==> src/rtl/lat_mon_pkg.sv <==
// rtl/lat_mon_pkg.sv - shared error codes and channel state type for the latency monitor
package lat_mon_pkg;

    localparam logic [2:0] ERR_NONE     = 3'd0;
    localparam logic [2:0] ERR_TIMEOUT  = 3'd1;
    localparam logic [2:0] ERR_OVERLAP  = 3'd2;
    localparam logic [2:0] ERR_SPURIOUS = 3'd3;
    localparam logic [2:0] ERR_REISSUE  = 3'd4;
    localparam logic [2:0] ERR_LONG     = 3'd5;
    localparam logic [2:0] ERR_SHORT    = 3'd6;

    typedef enum logic [1:0] {
        ST_IDLE = 2'd0,
        ST_WAIT = 2'd1,
        ST_HOLD = 2'd2
    } ch_state_e;

endpackage

==> src/rtl/lat_mon_ch.sv <==
// rtl/lat_mon_ch.sv - per-channel handshake FSM with latency and hold counters
module lat_mon_ch
    import lat_mon_pkg::*;
#(
    parameter int MAX_LAT  = 1000,
    parameter int OUT_HOLD = 1,
    parameter int LAT_W    = $clog2(MAX_LAT + 2)
) (
    input  logic             clk,
    input  logic             rst,
    input  logic             iv_i,
    input  logic             ov_i,
    output logic             done_o,
    output logic [LAT_W-1:0] lat_o,
    output logic             err_o,
    output logic [2:0]       code_o
);

    localparam int HOLD_W = $clog2(OUT_HOLD + 1);
    localparam logic [LAT_W-1:0]  LAT_LIMIT = LAT_W'(MAX_LAT);
    localparam logic [HOLD_W-1:0] HOLD_LIMIT = HOLD_W'(OUT_HOLD);

    ch_state_e         state_q, state_d;
    logic [LAT_W-1:0]  lat_q, lat_d;
    logic [HOLD_W-1:0] hold_q, hold_d;

    always_ff @(posedge clk) begin
        if (rst) begin
            state_q <= ST_IDLE;
            lat_q   <= '0;
            hold_q  <= '0;
        end else begin
            state_q <= state_d;
            lat_q   <= lat_d;
            hold_q  <= hold_d;
        end
    end

    // Events are combinational here; the top registers them so every output is one edge behind.
    always_comb begin
        state_d = state_q;
        lat_d   = lat_q;
        hold_d  = hold_q;
        done_o  = 1'b0;
        err_o   = 1'b0;
        code_o  = ERR_NONE;
        case (state_q)
            ST_IDLE: begin
                if (iv_i) begin
                    if (ov_i) begin
                        err_o  = 1'b1;
                        code_o = ERR_OVERLAP;
                    end
                    state_d = ST_WAIT;
                    lat_d   = '0;
                end else if (ov_i) begin
                    err_o  = 1'b1;
                    code_o = ERR_SPURIOUS;
                end
            end
            ST_WAIT: begin
                if (iv_i && ov_i) begin
                    err_o   = 1'b1;
                    code_o  = ERR_OVERLAP;
                    state_d = ST_IDLE;
                end else if (ov_i) begin
                    state_d = ST_HOLD;
                    lat_d   = lat_q + LAT_W'(1);
                    hold_d  = HOLD_W'(1);
                end else if (iv_i) begin
                    err_o  = 1'b1;
                    code_o = ERR_REISSUE;
                    lat_d  = '0;
                end else if (lat_q == LAT_LIMIT) begin
                    err_o   = 1'b1;
                    code_o  = ERR_TIMEOUT;
                    state_d = ST_IDLE;
                end else begin
                    lat_d = lat_q + LAT_W'(1);
                end
            end
            ST_HOLD: begin
                if (iv_i && ov_i) begin
                    err_o   = 1'b1;
                    code_o  = ERR_OVERLAP;
                    state_d = ST_IDLE;
                end else if (ov_i) begin
                    if (hold_q == HOLD_LIMIT) begin
                        err_o   = 1'b1;
                        code_o  = ERR_LONG;
                        state_d = ST_IDLE;
                    end else begin
                        hold_d = hold_q + HOLD_W'(1);
                    end
                end else if (hold_q != HOLD_LIMIT) begin
                    err_o   = 1'b1;
                    code_o  = ERR_SHORT;
                    state_d = ST_IDLE;
                end else begin
                    done_o = 1'b1;
                    if (iv_i) begin
                        state_d = ST_WAIT;
                        lat_d   = '0;
                    end else begin
                        state_d = ST_IDLE;
                    end
                end
            end
            default: state_d = ST_IDLE;
        endcase
    end

    assign lat_o = lat_q;

endmodule

==> src/rtl/lat_proto_monitor.sv <==
// rtl/lat_proto_monitor.sv - multi-channel handshake protocol checker and latency statistics
module lat_proto_monitor
    import lat_mon_pkg::*;
#(
    parameter int NUM_CH   = 4,
    parameter int MAX_LAT  = 1000,
    parameter int OUT_HOLD = 1,
    parameter int ACC_W    = 32,
    parameter int LAT_W    = $clog2(MAX_LAT + 2),
    parameter int CH_W     = (NUM_CH > 1) ? $clog2(NUM_CH) : 1
) (
    input  logic                    clk,
    input  logic                    rst,
    input  logic [NUM_CH-1:0]       mon_in_valid,
    input  logic [NUM_CH-1:0]       mon_out_valid,
    input  logic                    clear,
    output logic [NUM_CH-1:0]       done_valid,
    output logic [NUM_CH*LAT_W-1:0] done_lat,
    output logic [NUM_CH-1:0]       err_valid,
    output logic [NUM_CH*3-1:0]     err_code,
    output logic [ACC_W-1:0]        total_lat,
    output logic [ACC_W-1:0]        txn_cnt,
    output logic [LAT_W-1:0]        max_lat,
    output logic                    sticky_err,
    output logic [2:0]              first_err_code,
    output logic [CH_W-1:0]         first_err_ch
);

    localparam int SUM_W = LAT_W + $clog2(NUM_CH + 1);
    localparam int EXT_W = ((ACC_W > SUM_W) ? ACC_W : SUM_W) + 1;
    localparam logic [ACC_W-1:0] ACC_ONES = '1;

    logic [NUM_CH-1:0] ch_done;
    logic [NUM_CH-1:0] ch_err;
    logic [LAT_W-1:0]  ch_lat  [NUM_CH];
    logic [2:0]        ch_code [NUM_CH];

    for (genvar g = 0; g < NUM_CH; g++) begin : g_ch
        lat_mon_ch #(
            .MAX_LAT  (MAX_LAT),
            .OUT_HOLD (OUT_HOLD),
            .LAT_W    (LAT_W)
        ) u_ch (
            .clk    (clk),
            .rst    (rst),
            .iv_i   (mon_in_valid[g]),
            .ov_i   (mon_out_valid[g]),
            .done_o (ch_done[g]),
            .lat_o  (ch_lat[g]),
            .err_o  (ch_err[g]),
            .code_o (ch_code[g])
        );
    end

    logic [NUM_CH-1:0]       done_valid_q;
    logic [NUM_CH*LAT_W-1:0] done_lat_q, done_lat_d;
    logic [NUM_CH-1:0]       err_valid_q;
    logic [NUM_CH*3-1:0]     err_code_q, err_code_d;
    logic [ACC_W-1:0]        total_q, total_d;
    logic [ACC_W-1:0]        txn_q, txn_d;
    logic [LAT_W-1:0]        max_q, max_d;
    logic                    sticky_q;
    logic [2:0]              first_code_q, sel_code;
    logic [CH_W-1:0]         first_ch_q, sel_ch;
    logic                    any_err;
    logic [SUM_W-1:0]        lat_sum, cnt_sum;
    logic [EXT_W-1:0]        total_ext, txn_ext;

    always_comb begin
        done_lat_d = '0;
        err_code_d = '0;
        lat_sum    = '0;
        cnt_sum    = '0;
        max_d      = max_q;
        any_err    = 1'b0;
        sel_ch     = '0;
        sel_code   = ERR_NONE;
        for (int i = 0; i < NUM_CH; i++) begin
            err_code_d[i*3 +: 3] = ch_code[i];
            if (ch_done[i]) begin
                done_lat_d[i*LAT_W +: LAT_W] = ch_lat[i];
                lat_sum = lat_sum + SUM_W'(ch_lat[i]);
                cnt_sum = cnt_sum + SUM_W'(1);
                if (ch_lat[i] > max_d) begin
                    max_d = ch_lat[i];
                end
            end
        end
        // Scan downward so the lowest erring channel is the one left selected.
        for (int i = NUM_CH - 1; i >= 0; i--) begin
            if (ch_err[i]) begin
                any_err  = 1'b1;
                sel_ch   = CH_W'(i);
                sel_code = ch_code[i];
            end
        end
        total_ext = EXT_W'(total_q) + EXT_W'(lat_sum);
        txn_ext   = EXT_W'(txn_q) + EXT_W'(cnt_sum);
        total_d   = (total_ext > EXT_W'(ACC_ONES)) ? ACC_ONES : total_ext[ACC_W-1:0];
        txn_d     = (txn_ext > EXT_W'(ACC_ONES)) ? ACC_ONES : txn_ext[ACC_W-1:0];
    end

    always_ff @(posedge clk) begin
        if (rst) begin
            done_valid_q <= '0;
            done_lat_q   <= '0;
            err_valid_q  <= '0;
            err_code_q   <= '0;
            total_q      <= '0;
            txn_q        <= '0;
            max_q        <= '0;
            sticky_q     <= 1'b0;
            first_code_q <= ERR_NONE;
            first_ch_q   <= '0;
        end else begin
            done_valid_q <= ch_done;
            done_lat_q   <= done_lat_d;
            err_valid_q  <= ch_err;
            err_code_q   <= err_code_d;
            if (clear) begin
                total_q      <= '0;
                txn_q        <= '0;
                max_q        <= '0;
                sticky_q     <= 1'b0;
                first_code_q <= ERR_NONE;
                first_ch_q   <= '0;
            end else begin
                total_q <= total_d;
                txn_q   <= txn_d;
                max_q   <= max_d;
                if (any_err && !sticky_q) begin
                    sticky_q     <= 1'b1;
                    first_code_q <= sel_code;
                    first_ch_q   <= sel_ch;
                end
            end
        end
    end

    assign done_valid     = done_valid_q;
    assign done_lat       = done_lat_q;
    assign err_valid      = err_valid_q;
    assign err_code       = err_code_q;
    assign total_lat      = total_q;
    assign txn_cnt        = txn_q;
    assign max_lat        = max_q;
    assign sticky_err     = sticky_q;
    assign first_err_code = first_code_q;
    assign first_err_ch   = first_ch_q;

endmodule

==> config.mk <==
export PLATFORM = ihp-sg13g2
export DESIGN_NAME = lat_proto_monitor
export DESIGN_NICKNAME = d
export VERILOG_FILES = /design/src/rtl/lat_mon_pkg.sv /design/src/rtl/lat_mon_ch.sv /design/src/rtl/lat_proto_monitor.sv
export SDC_FILE = /design/constraint.sdc
export NUM_CORES = 1
export LEC_CHECK = 0
export BUFFER_PORTS_ARGS = -buffer_cell sg13g2_buf_2
export CORE_MARGIN = 18
export CORE_UTILIZATION = 45
export DETAILED_ROUTE_END_ITERATION = 10
export PLACE_DENSITY = 0.64
export SYNTH_ARGS = -nofsm -noshare
export SYNTH_HDL_FRONTEND = slang
export SYNTH_SLANG_ARGS = --single-unit
==> constraint.sdc <==
create_clock -name clk -period 5.94 [get_ports clk]
set_clock_uncertainty 0.05 [all_clocks]
set_input_delay 0.891 -clock clk [delete_from_list [all_inputs] [get_ports clk]]
set_output_delay 0.891 -clock clk [all_outputs]
set_load 0.03 [all_outputs]
# Word-level counts from Yosys, hierarchy flattened
# Index checks and enable logic that the tools add are counted.
# op_classes
addsub	16
n_lt_le_gt_ge	6
n_eq_ne	56
muxes	234
n_bitwise	4
n_reduce_logical	35
# ops
op	count
2-to-1 mux 10 bit	41
case mux 10 bit (3 select lines)	4
2-to-1 mux 3 bit	36
2-to-1 mux 2 bit	48
2-to-1 mux 1 bit	81
2-to-1 mux 13 bit	6
adder 32 x 13 -> 33 bit	2
greater-than comparator 33 x 32 -> 1 bit, second input constant	2
2-to-1 mux 32 bit	2
inequality test 2 bit, second input constant	24
adder 10 x 1 -> 10 bit, second input constant	4
== test 10 bit, second input constant	4
greater-than comparator 10 bit	4
adder 13 x 1 -> 13 bit, second input constant	3
adder 13 x 10 -> 13 bit	3
case mux 3 bit (3 select lines)	4
inequality test 4 x 2 -> 1 bit, second input constant	8
case mux 2 bit (3 select lines)	4
AND reduction 6 bit	4
AND reduction 5 bit	4
inequality test 4 x 3 -> 1 bit, second input constant	4
inequality test 4 bit, second input constant	4
AND reduction 4 bit	4
case mux 1 bit (3 select lines)	4
other kinds (12)	47
# totals
regBits	192

# Depth between registers and ports, before layout
# Gate-level depths: netlist of run 1.
# logic_depth
word_depth	14
ltp_mapped	38
mapped_depth_nobuf	22

# By module
# A second synthesis of run 1 with hierarchy kept.
# hier_totals
hier_cells	2161
hier_area_um2	29381.2
# modules_own_cells
module	n_inst	cells_per_inst	area_per_inst_um2	seq_area_each_um2
lat_proto_monitor	1	1675	22320.0	6858.4
lat_mon_ch (g_ch[0].u_ch ...)	3	121	1761.7	636.9
lat_mon_ch (g_ch[3].u_ch)	1	123	1776.3	636.9

# Worst setup path before layout of run 1
# OpenSTA, ideal clock, no wires.
# synth_timing
path_type	input-to-reg
from	input mon_out_valid[0]
to	register total_q[10] (netlist: total_lat[10])
arrival_ns	4.603
t_required_ns	5.763
path_slack_ns	1.160
cell_stages	34
path_buffers	12
cell_sequence	buf_4 nor2b_2 buf_8 nand3_1 buf_4 xnor2_1 mux2_1 buf_4 nor4_2 or3_1 buf_1 a22oi_1 o21ai_1 buf_4 o21ai_1 buf_4 nand4_1 a221oi_1 nor2_2 o21ai_1 nand3_1 mux2_1 xor2_1 a221oi_1 or4_1 buf_4 a221oi_1 buf_4 o21ai_1 buf_4 nand3b_1 buf_8 buf_16 a21oi_2
# synth_between
elab_chain_cells	13
# synth_rtl
element	line	source
start: declaration	lat_proto_monitor.sv:15	input logic [NUM_CH-1:0] mon_out_valid,
2-to-1 mux 1 bit / logical AND 1 bit (equally long branches)	lat_mon_ch.sv:87, lat_mon_ch.sv:83	
2-to-1 mux 1 bit *	lat_mon_ch.sv:83	if (iv_i && ov_i) begin
2-to-1 mux 1 bit *	lat_mon_ch.sv:47	case (state_q)
2-to-1 mux 10 bit *	lat_proto_monitor.sv:80	if (ch_done[i]) begin
adder 13 x 10 -> 13 bit	lat_proto_monitor.sv:82	lat_sum = lat_sum + SUM_W'(ch_lat[i]);
2-to-1 mux 13 bit *	lat_proto_monitor.sv:80	
adder 13 x 10 -> 13 bit	lat_proto_monitor.sv:82	
2-to-1 mux 13 bit *	lat_proto_monitor.sv:80	
adder 13 x 10 -> 13 bit	lat_proto_monitor.sv:82	
2-to-1 mux 13 bit *	lat_proto_monitor.sv:80	
adder 32 x 13 -> 33 bit *	lat_proto_monitor.sv:97	total_ext = EXT_W'(total_q) + EXT_W'(lat_sum);
greater-than comparator 33 x 32 -> 1 bit	lat_proto_monitor.sv:99	total_d = (total_ext > EXT_W'(ACC_ONES)) ? ACC_ONES : total_ext[ACC_W-1:0];
2-to-1 mux 32 bit *	lat_proto_monitor.sv:99	
end signal: assignment	lat_proto_monitor.sv:128	total_q <= total_d;
end: declaration	lat_proto_monitor.sv:59	logic [ACC_W-1:0] total_q, total_d;
# Every way passes the cells marked *; elsewhere a longest branch is shown, timed or not.
# A chain may end at the register's enable or synchronous reset.

# Worst setup path in the final report of run 1
# layout_timing
from	input mon_out_valid[1]
to	register total_q[29] (netlist: total_lat[29])
# layout_between
elab_chain_cells	11
# layout_rtl
element	line
2-to-1 mux 1 bit / logical AND 1 bit (equally long branches)	lat_mon_ch.sv:87, lat_mon_ch.sv:83
2-to-1 mux 1 bit *	lat_mon_ch.sv:83
2-to-1 mux 1 bit *	lat_mon_ch.sv:47
2-to-1 mux 13 bit *	lat_proto_monitor.sv:80
adder 13 x 10 -> 13 bit	lat_proto_monitor.sv:82
2-to-1 mux 13 bit *	lat_proto_monitor.sv:80
adder 13 x 10 -> 13 bit	lat_proto_monitor.sv:82
2-to-1 mux 13 bit *	lat_proto_monitor.sv:80
adder 32 x 13 -> 33 bit *	lat_proto_monitor.sv:97
greater-than comparator 33 x 32 -> 1 bit	lat_proto_monitor.sv:99
2-to-1 mux 32 bit *	lat_proto_monitor.sv:99
# Marks and branches as above.

==> flow_metrics.env, run 1 <==
export IMPL_status="finished, violations left"
export IMPL_violations="fanout limit"
export IMPL_drt_iter0_markers=1022
export IMPL_gp_congestion=0.533
export IMPL_coreArea_um2=59500
export IMPL_cts_max_level=5
export IMPL_required_ns=6.15
export IMPL_fillCellCount=3588
export IMPL_dieWidth_um=282
export IMPL_drc=0
export IMPL_synth_cells=2021
export IMPL_synth_top_area_share_pct=34.5
export IMPL_postCtsResizedCells=0
export IMPL_hold_violations=0
export IMPL_arrival_ns=5.59
export IMPL_yosys_area_top_type="dfrbpq_1"
export IMPL_hp_class="register to register"
export IMPL_p_leak_nw=1950
export IMPL_postSynthAreaPerCell_um2=13.5
export IMPL_crit_path_max_fanout=8
export IMPL_die_y_um=282
export IMPL_drv_fanout=1
export IMPL_cts_setup_buffers=0
export IMPL_cts_hold_fix_buffers=0
export IMPL_ir_drop_v=0.00193
export IMPL_post_route_period_util_pct=90.7
export IMPL_numCtsBuffers=49
export IMPL_cts_tree="built"
export IMPL_grt_pass1_vias=14000
export IMPL_worstHoldStart="first_err_ch[1]"
export IMPL_tightest_slew_ns=0.579
export IMPL_slew_headroom_pct=76.9
export IMPL_grt_pass1_wl_um=94900
export IMPL_wire_per_inst_um=26.6
export IMPL_tap_cells=0
export IMPL_worstSetupEndpointType="register"
export IMPL_root_buffer="buf_8"
export IMPL_cts_clk_slew_worst_paths_ns=0.03
export IMPL_finalSetupTns_ns=0
export IMPL_path_class="input port to register"
export IMPL_layout_drive_gt1_share_pct=10.5
export IMPL_ys_seq_elements=192
export IMPL_dp_cells=2260
export IMPL_ys_warnings_count=1
export IMPL_antenna_found_initial=0
export IMPL_vias=14400
export IMPL_final_nets=2322
export IMPL_fin_area_um2=30200
export IMPL_grt_total_usage_pct=9.99
export IMPL_antenna_cells=0
export IMPL_grt_max_degree=17
export IMPL_overflow=0
export IMPL_crit_path_start_kind="input port"
export IMPL_synthDistinctLibCells=40
export IMPL_via_per_inst=6.25
export IMPL_layoutNonFillerInstCount=2309
export IMPL_start_util_pct=45.8
export IMPL_synth_flop_cell="dfrbpq_1"
export IMPL_drt_first_pass_iters=4
export IMPL_core_rowCount=64
export IMPL_power_density_nw_per_um2=104
export IMPL_dp_slack_ns=0.279
export IMPL_worst_slack_ns=0.553
export IMPL_slew_violations=0
export IMPL_netlist_top_cells_count="192 x dfrbpq_1, 192 x nor2_1, 172 x a21oi_1, 151 x buf_1, 142 x nand2_1"
export IMPL_cts_sinks=192
export IMPL_syn_to_final_growth_pct=10.7
export IMPL_r2r_start="g_ch[0].u_ch.state_q[1]"
export IMPL_portBuffers=150
export IMPL_die_area_um2=79500
export IMPL_yosysSeqAreaShare_pct=34.5
export IMPL_dp_hpwl_um=49300
export IMPL_cts_path_max_buffers=3
export IMPL_dpl_cell_area_um2=28700
export IMPL_setup_viol=0
export IMPL_maxCapViolCount=0
export IMPL_fin_crit_ns=5.39
export IMPL_ys_top_cells_by_area="dfrbpq_1 35%, a21oi_1 5.7%, nor2_1 5.1%, o21ai_1 4.5%, xnor2_1 4.4%"
export IMPL_drt_total_wl_um=61400
export IMPL_io_pins=151
export IMPL_postRouteAntennaNets=0
export IMPL_grt_setup_unrepaired="no"
export IMPL_syn_cell_area_um2=27200
export IMPL_fmax_ghz=0.186
export IMPL_worst_skew_pair_late_latency_ns=0.39
export IMPL_crit_start="mon_out_valid[1]"
## layout by cell type (no fill, tap or decap), drive strengths merged, types with 46 or more instances in the layout
cell,n
a22oi,46
o21ai,135
nor2b,53
nand4,54
buf,361
xnor2,83
nand2,142
tiehi,192
a21o,58
inv,86
nand3,108
nand2b,65
dfrbpq,192
nor2,197
a21oi,185
nor3,96
## critical path, cell delays in order
cell      delay (ns)
buf_2           0.06
buf_1           0.14
nor2b_2         0.11
nand3_1         0.21
xor2_1          0.34
nand4_1         0.34
a21oi_1         0.20
o21ai_1         0.14
a22oi_1         0.12
o21ai_1         0.19
o21ai_1         0.19
nand4_1         0.23
a221oi_1        0.25
nor2_2          0.12
o21ai_1         0.15
nand3_1         0.17
mux2_1          0.18
xor2_1          0.17
a221oi_1        0.07
or4_1           0.28
a221oi_1        0.22
o21ai_1         0.14
buf_1           0.15
buf_1           0.13
buf_1           0.16
o21ai_1         0.12
nor2b_1         0.11
## final cells by class
cell class	count	area, µm²	area share, %
timing repair buffer	312	2570	8.53
tie	192	1390	4.62
clock buffer	49	1500	4.99
inverter	86	475	1.58
sequential	192	9410	31.2
multi-input combinational	1478	14800	49.1
## metal layers
layer / part of all wire (%) / GRT usage [%] / wire length [µm] / vias up
Metal1: - / - / - / 7423
Metal2: 52 / 25.2 / 31900 / 6503
Metal3: 43 / 15.3 / 26100 / 494
Metal4: 5.5 / 0.609 / 3380 / 0
Metal5: 0 / 0 / 0 / -
## power breakdown
| part | internal [W] | total, W | switching [W] |
|---|---|---|---|
| Combinational | 0.0000403 | 0.000128 | 0.0000879 |
| Clock | 0.000800 | 0.00122 | 0.000417 |
| Sequential | 0.00177 | 0.00177 | 0.00000742 |
## registers in the layout (all words and copies together) (netlist names)
register           count
err_code              12
g_ch.u_ch.lat_o       40
first_err_ch           2
g_ch.u_ch.hold_q       4
sticky_err             1
done_lat              40
first_err_code         3
total_lat             32
err_valid              4
done_valid             4
txn_cnt               32
max_lat               10
g_ch.u_ch.state_q      8
## logic make-up (layout without fill, tap and decap cells)
| group | after synthesis | after routing | synth area share [%] |
|---|---|---|---|
| compound gates | 466 | 466 | 17.7 |
| xor+xnor | 108 | 108 | 5.75 |
| buf+inv | 350 | 447 | 11.1 |
| flops | 192 | 192 | 34.5 |
| mux | 35 | 35 | 2.40 |
| other cells | 1 | 192 | 0.0266 |
| simple gates | 869 | 869 | 28.5 |
## metrics by stage
| stage | total power (W) | util [%] | hold slack, ns |
|---|---|---|---|
| after floorplan | 0.00189 | - | 0.279 |
| after global placement | 0.00192 | 48.2 | 0.220 |
| after detailed placement | 0.00192 | 48.2 | 0.225 |
| after CTS | 0.00315 | 50.7 | 0.233 |
| after global routing | 0.00322 | 50.7 | 0.256 |
| final | 0.00312 | 50.7 | 0.230 |
## worst paths after layout
kind / to / cells past startpoint / slack [ns]
max reg2reg: total_lat[29] / 26 / 0.77
min reg2reg: first_err_ch[1] / 2 / 0.23
min: first_err_ch[1] / 2 / 0.23
max: total_lat[29] / 27 / 0.55
No activity file was read; power rests on OpenSTA's default activity.
==> inputs of run 2 (changes only) <==
--- a/config.mk
+++ b/config.mk
@@ -9,7 +9,8 @@
 export CORE_MARGIN = 18
 export CORE_UTILIZATION = 45
 export DETAILED_ROUTE_END_ITERATION = 10
-export PLACE_DENSITY = 0.64
+export GPL_TIMING_DRIVEN = 0
+export PLACE_DENSITY = 0.73
 export SYNTH_ARGS = -nofsm -noshare
 export SYNTH_HDL_FRONTEND = slang
 export SYNTH_SLANG_ARGS = --single-unit
==> run 2 against run 1 <==
The run still ends with fanout limit unresolved. Non-clock buffer count is 209 higher. Worst setup slack worse by 0.28 ns. Clock power is essentially flat. Sequential share of layout area is 2.0 points lower. Die area unchanged. Total power is 0.65% higher. Maximum frequency decreased by 4.9%. Flip-flop and latch count unchanged. Count of clock-buffer cells in the layout did not move. Critical path type unchanged. Critical endpoint is now max_lat[6].
==> flow_metrics.env, run 2 (synthesized netlist as in run 1, its figures left out) <==
export IMPL_numCtsBuffers=49
export IMPL_gp_congestion=0.537
export IMPL_r2r_start="g_ch[0].u_ch.state_q[1]"
export IMPL_fmax_ghz=0.177
export IMPL_cts_hold_fix_buffers=0
export IMPL_worst_slack_ns=0.276
export IMPL_finalSetupTns_ns=0
export IMPL_cts_sinks=192
export IMPL_arrival_ns=5.85
export IMPL_cts_clk_slew_worst_paths_ns=0.03
export IMPL_via_per_inst=6.29
export IMPL_vias=15800
export IMPL_drt_first_pass_iters=5
export IMPL_reg2reg_depth=43
export IMPL_holdPathStages=2
export IMPL_layout_drive_gt1_share_pct=13.5
export IMPL_path_class="input port to register"
export IMPL_crit_path_start_kind="input port"
export IMPL_dieWidth_um=282
export IMPL_drc=0
export IMPL_setup_viol=0
export IMPL_grt_pass1_wl_um=105000
export IMPL_cts_path_max_buffers=3
export IMPL_syn_to_final_growth_pct=18.5
export IMPL_p_leak_nw=1860
export IMPL_violations="fanout limit"
export IMPL_tightest_slew_ns=0.495
export IMPL_drt_metal2_wl_um=33700
export IMPL_drt_iter0_markers=1206
export IMPL_slew_headroom_pct=80.3
export IMPL_grt_total_usage_pct=11.2
export IMPL_grt_max_degree=17
export IMPL_die_area_um2=79500
export IMPL_wire_per_inst_um=27.3
export IMPL_critPathMaxStageDelay_ns=0.22
export IMPL_maxCapViolCount=0
export IMPL_rrSetupSlack_ns=0.33
export IMPL_dp_slack_ns=-0.0710
export IMPL_fin_crit_ns=5.66
export IMPL_p_total_w=0.00314
export IMPL_layoutNonFillerInstCount=2519
export IMPL_final_cell_mix="263 x buf_1, 211 x buf_2, 192 x nor2_1, 192 x dfrbpq_1, 192 x tiehi"
export IMPL_whs_endpoint="first_err_ch[0]"
export IMPL_layout_commonest_cell="buf_1"
export IMPL_post_route_period_util_pct=95.4
export IMPL_portBuffers=142
export IMPL_required_ns=6.12
export IMPL_dp_cells=2465
export IMPL_grt_pass1_vias=15100
export IMPL_dr_wl_metal3_um=29400
export IMPL_hp_class="register to register"
export IMPL_drt_total_wl_um=68800
export IMPL_ir_drop_v=0.00239
export IMPL_wl_metal4_um=5650
export IMPL_tap_cells=0
export IMPL_slew_violations=0
export IMPL_hold_violations=0
export IMPL_overflow=0
export IMPL_cts_tree="built"
export IMPL_io_pins=151
export IMPL_status="finished, violations left"
export IMPL_crit_path_max_fanout=8
export IMPL_grt_setup_unrepaired="yes"
export IMPL_coreArea_um2=59500
export IMPL_cts_max_level=5
export IMPL_dp_hpwl_um=56000
export IMPL_r2r_end="max_lat[6]"
export IMPL_final_nets=2531
export IMPL_antenna_found_initial=0
export IMPL_worstHoldStart="first_err_ch[0]"
export IMPL_worst_skew_pair_late_latency_ns=0.39
export IMPL_postLayoutCoreUtil_pct=54.3
export IMPL_die_y_um=282
export IMPL_start_util_pct=45.8
export IMPL_root_buffer="buf_8"
export IMPL_cpMostUsedCell="buf_2"
export IMPL_postRouteAntennaNets=0
export IMPL_drv_fanout=1
export IMPL_power_density_nw_per_um2=97.4
export IMPL_core_rowCount=64
export IMPL_critical_path_slowest_cell="o21ai_1"
export IMPL_worstSetupEndpointType="register"
run 2: area by class of cell:
cell class,count,area (µm²)
diodes,1,5.44
multi-input cells,1478,14800
flip-flops and latches,192,9410
inverters,86,475
fillers,3427,27200
plain buffers,264,2540
clock buffers,49,1500
tie cells,192,1390
repair buffers,257,2130
run 2: power breakdown:
part           total (W)  switching [W]  internal, W
clock network    0.00121       0.000413     0.000800
logic           0.000158       0.000106    0.0000514
registers        0.00177     0.00000318      0.00177
run 2: worst max-delay path, delay by kind of cell:
family          cells  cell delay, ns
compound gates      9            1.06
buf+inv            21            2.53
simple gates       12            1.34
run 2: per-stage QoR:
stage | hold slack [ns] | area, µm²
after floorplan | 0.279 | 28600
after global placement | 0.230 | 29900
after detailed placement | 0.231 | 30700
after CTS | 0.238 | 32200
after global routing | 0.257 | 32300
final | 0.236 | 32300
run 2: how the worst max path moves through the flow:
stage               slack (ns)  depth (start not counted)               startpoint       endpoint
detailed placement       -0.07                         42         mon_out_valid[0]     max_lat[6]
finish                    0.28                         42         mon_out_valid[0]     max_lat[6]
CTS                       0.31                         43  g_ch[0].u_ch.state_q[1]     max_lat[6]
floorplan                 1.16                         34         mon_out_valid[0]  total_lat[10]
global route            -0.005                         43  g_ch[0].u_ch.state_q[1]     max_lat[6]
global placement          0.63                         34         mon_out_valid[0]  total_lat[15]
run 2: timing repair:
item / CTS / global route
setup buffers: 0 / 4
gates resized for setup: 0 / 4
hold endpoints to repair: 0 / 0
setup endpoints to repair: 0 / 14
run 2: routing by layer:
layer / up-vias / share of wire (%) / track usage [%]
Metal5: - / 0.086 / 0
Metal4: 8 / 8.2 / 1.03
Metal3: 744 / 43 / 17.1
Metal2: 7229 / 49 / 27.7
Metal1: 7864 / - / -
==> inputs of run 3 (changes only) <==
--- a/config.mk
+++ b/config.mk
@@ -5,12 +5,13 @@
 export SDC_FILE = /design/constraint.sdc
 export NUM_CORES = 1
 export LEC_CHECK = 0
+export ABC_AREA = 1
 export BUFFER_PORTS_ARGS = -buffer_cell sg13g2_buf_2
 export CORE_MARGIN = 18
 export CORE_UTILIZATION = 45
 export DETAILED_ROUTE_END_ITERATION = 10
 export GPL_TIMING_DRIVEN = 0
-export PLACE_DENSITY = 0.73
+export PLACE_DENSITY = 0.74
 export SYNTH_ARGS = -nofsm -noshare
 export SYNTH_HDL_FRONTEND = slang
 export SYNTH_SLANG_ARGS = --single-unit
==> run 3 against run 2 <==
The flow still finishes with violations (fanout limit). Routed wire length down 27%. Total power rose by 0.37%. Sequential power about the same. Global-route usage shrank 1.5 points. Clock power hardly changed. Critical endpoint is now max_lat[8]. Sequential share of layout area up 5.7 points. Core utilization grew 1.0 points. Synthesized cell count decreased by 16%. First-iteration DRC count is 33% lower. Design area down 16%. Highest routed layer unchanged. Flip-flop and latch count did not move.
==> flow_metrics.env, run 3 <==
export IMPL_power_density_nw_per_um2=117
export IMPL_critical_path_slowest_cell="o21ai_1"
export IMPL_p_leak_nw=1490
export IMPL_hold_slack_ns=0.264
export IMPL_hp_class="register to register"
export IMPL_ys_warnings_count=1
export IMPL_worstSetupEndpointType="register"
export IMPL_netlist_top_cells_count="306 x nand2_1, 239 x nor2_1, 205 x inv_1, 192 x dfrbpq_1, 144 x a21oi_1"
export IMPL_io_pins=151
export IMPL_synth_cells=1702
export IMPL_cts_path_max_buffers=3
export IMPL_drt_total_wl_um=50000
export IMPL_postLayoutCoreUtil_pct=55.3
export IMPL_dp_cells=2081
export IMPL_arrival_ns=5.60
export IMPL_ys_top_cells_by_area="dfrbpq_1 42%, nand2_1 9.9%, nor2_1 7.7%, a21oi_1 5.8%, nand3_1 5.5%"
export IMPL_maxCapViolCount=0
export IMPL_core_rowCount=58
export IMPL_start_util_pct=45.9
export IMPL_r2r_end="max_lat[8]"
export IMPL_tightest_slew_ns=0.485
export IMPL_post_route_period_util_pct=91.4
export IMPL_portBuffers=145
export IMPL_status="finished, violations left"
export IMPL_wl_metal4_um=2770
export IMPL_layout_drive_gt1_share_pct=15.8
export IMPL_ys_seq_elements=192
export IMPL_final_nets=2150
export IMPL_crit_path_start_kind="input port"
export IMPL_drc=0
export IMPL_fin_crit_ns=5.43
export IMPL_cts_sinks=192
export IMPL_setup_viol=0
export IMPL_yosysSeqAreaShare_pct=41.9
export IMPL_worstHoldStart="total_lat[31]"
export IMPL_dr_wl_metal3_um=22500
export IMPL_drv_fanout=1
export IMPL_drt_iter0_markers=810
export IMPL_cts_hold_fix_buffers=0
export IMPL_drt_first_pass_iters=4
export IMPL_syn_cell_area_um2=22400
export IMPL_grt_pass1_wl_um=77200
export IMPL_tap_cells=0
export IMPL_grt_total_usage_pct=9.67
export IMPL_die_y_um=259
export IMPL_whs_endpoint="total_lat[31]"
export IMPL_slew_violations=0
export IMPL_worst_skew_pair_late_latency_ns=0.38
export IMPL_syn_to_final_growth_pct=20.4
export IMPL_grt_pass1_vias=11600
export IMPL_antenna_cells=0
export IMPL_die_area_um2=67200
export IMPL_yosys_area_top_type="dfrbpq_1"
export IMPL_synth_top_area_share_pct=41.9
export IMPL_postSynthAreaPerCell_um2=13.2
export IMPL_ir_drop_v=0.00367
export IMPL_reg2reg_depth=49
export IMPL_hold_violations=0
export IMPL_antenna_found_initial=0
export IMPL_cts_max_level=5
export IMPL_layoutNonFillerInstCount=2137
export IMPL_gp_congestion=0.545
export IMPL_finalSetupTns_ns=0
export IMPL_slew_headroom_pct=80.7
export IMPL_cts_clk_slew_worst_paths_ns=0.03
export IMPL_required_ns=6.12
export IMPL_layout_commonest_cell="nand2_1"
export IMPL_violations="fanout limit"
export IMPL_cts_tree="built"
export IMPL_dieWidth_um=259
export IMPL_holdPathStages=2
export IMPL_synthDistinctLibCells=37
export IMPL_vias=12000
export IMPL_final_cell_mix="306 x nand2_1, 238 x nor2_1, 205 x inv_1, 192 x dfrbpq_1, 192 x tiehi"
export IMPL_path_class="input port to register"
export IMPL_crit_buf_inv=15
export IMPL_crit_family="simple AND/OR/NAND/NOR gates"
export IMPL_via_per_inst=5.61
export IMPL_grt_max_degree=17
export IMPL_crit_path_max_fanout=8
export IMPL_root_buffer="buf_8"
export IMPL_p_total_w=0.00315
export IMPL_overflow=0
export IMPL_critPathMaxStageDelay_ns=0.22
export IMPL_r2r_start="g_ch[0].u_ch.lat_o[4]"
export IMPL_drt_metal2_wl_um=24700
export IMPL_yosysMostFrequentCell="nand2_1"
export IMPL_postRouteAntennaNets=0
export IMPL_synth_flop_cell="dfrbpq_1"
export IMPL_wire_per_inst_um=23.4
export IMPL_coreArea_um2=48800
export IMPL_fillCellCount=2803
export IMPL_dp_hpwl_um=40900
export IMPL_fmax_ghz=0.184
export IMPL_numCtsBuffers=49
export IMPL_cpMostUsedCell="nand2_1"
export IMPL_rrSetupSlack_ns=0.86
export IMPL_grt_setup_unrepaired="no"
==> run 3: worst reg2reg max path, delay by kind of cell (launching register included) <==
family / cells / stage delay (ns)
AOI/OAI and AO/OA: 6 / 0.73
xor gates and xnor gates: 1 / 0.13
buffers and inverters: 11 / 1.29
and+or+nand+nor: 31 / 2.45
DFF: 1 / 0.26
==> run 3: final cells by class <==
type / count / area, µm² / share of cell area [%]
clock buffer: 49 / 1500 / 5.57
timing repair buffer: 195 / 1680 / 6.21
buffer: 71 / 951 / 3.52
sequential: 192 / 9410 / 34.8
tie: 192 / 1390 / 5.16
multi-input combinational: 1219 / 10800 / 40.2
inverter: 219 / 1230 / 4.56
==> run 3: repair_timing <==
action,CTS,global route
setup buffers,0,7
endpoints found under the setup margin,0,5
resized for setup,0,1
==> run 3: per-stage QoR <==
stage / area (µm²) / setup WS, ns
after CTS: 27000 / 0.398
final: 27000 / 0.511
after detailed placement: 25500 / 0.0143
after global routing: 27000 / 0.0405
after floorplan: 23800 / 1.52
after global placement: 25100 / 1.03
==> run 3: cells by family (layout without fill, tap and decap cells) <==
kind of cell | after synthesis | count (layout) | synth area share [%]
simple gates | 886 | 886 | 32.4
buf+inv | 290 | 534 | 9.73
compound gates | 264 | 264 | 11.5
flops | 192 | 192 | 41.9
xor+xnor | 69 | 69 | 4.46
other cells | 1 | 192 | 0.0323
==> run 3: worst max-delay path by stage <==
stage	from	depth (start not counted)	to
CTS	mon_out_valid[0]	50	max_lat[6]
floorplan	mon_out_valid[0]	42	txn_cnt[10]
detailed placement	mon_out_valid[0]	50	max_lat[6]
global placement	mon_out_valid[0]	44	max_lat[6]
global route	mon_out_valid[0]	52	max_lat[6]
finish	mon_out_valid[0]	50	max_lat[8]
==> run 3: power breakdown <==
part | internal, W | switching (W) | total, W
sequential | 0.00177 | 0.00000544 | 0.00178
combinational | 0.0000456 | 0.000117 | 0.000163
clock | 0.000800 | 0.000411 | 0.00121
==> run 3: per-layer routing <==
layer / vias up / GRT usage, % / part of all wire, %
Metal3: 408 / 15.6 / 45
Metal5: - / 0 / 0.11
Metal4: 6 / 0.389 / 5.5
Metal1: 6291 / - / -
Metal2: 5284 / 23.6 / 49
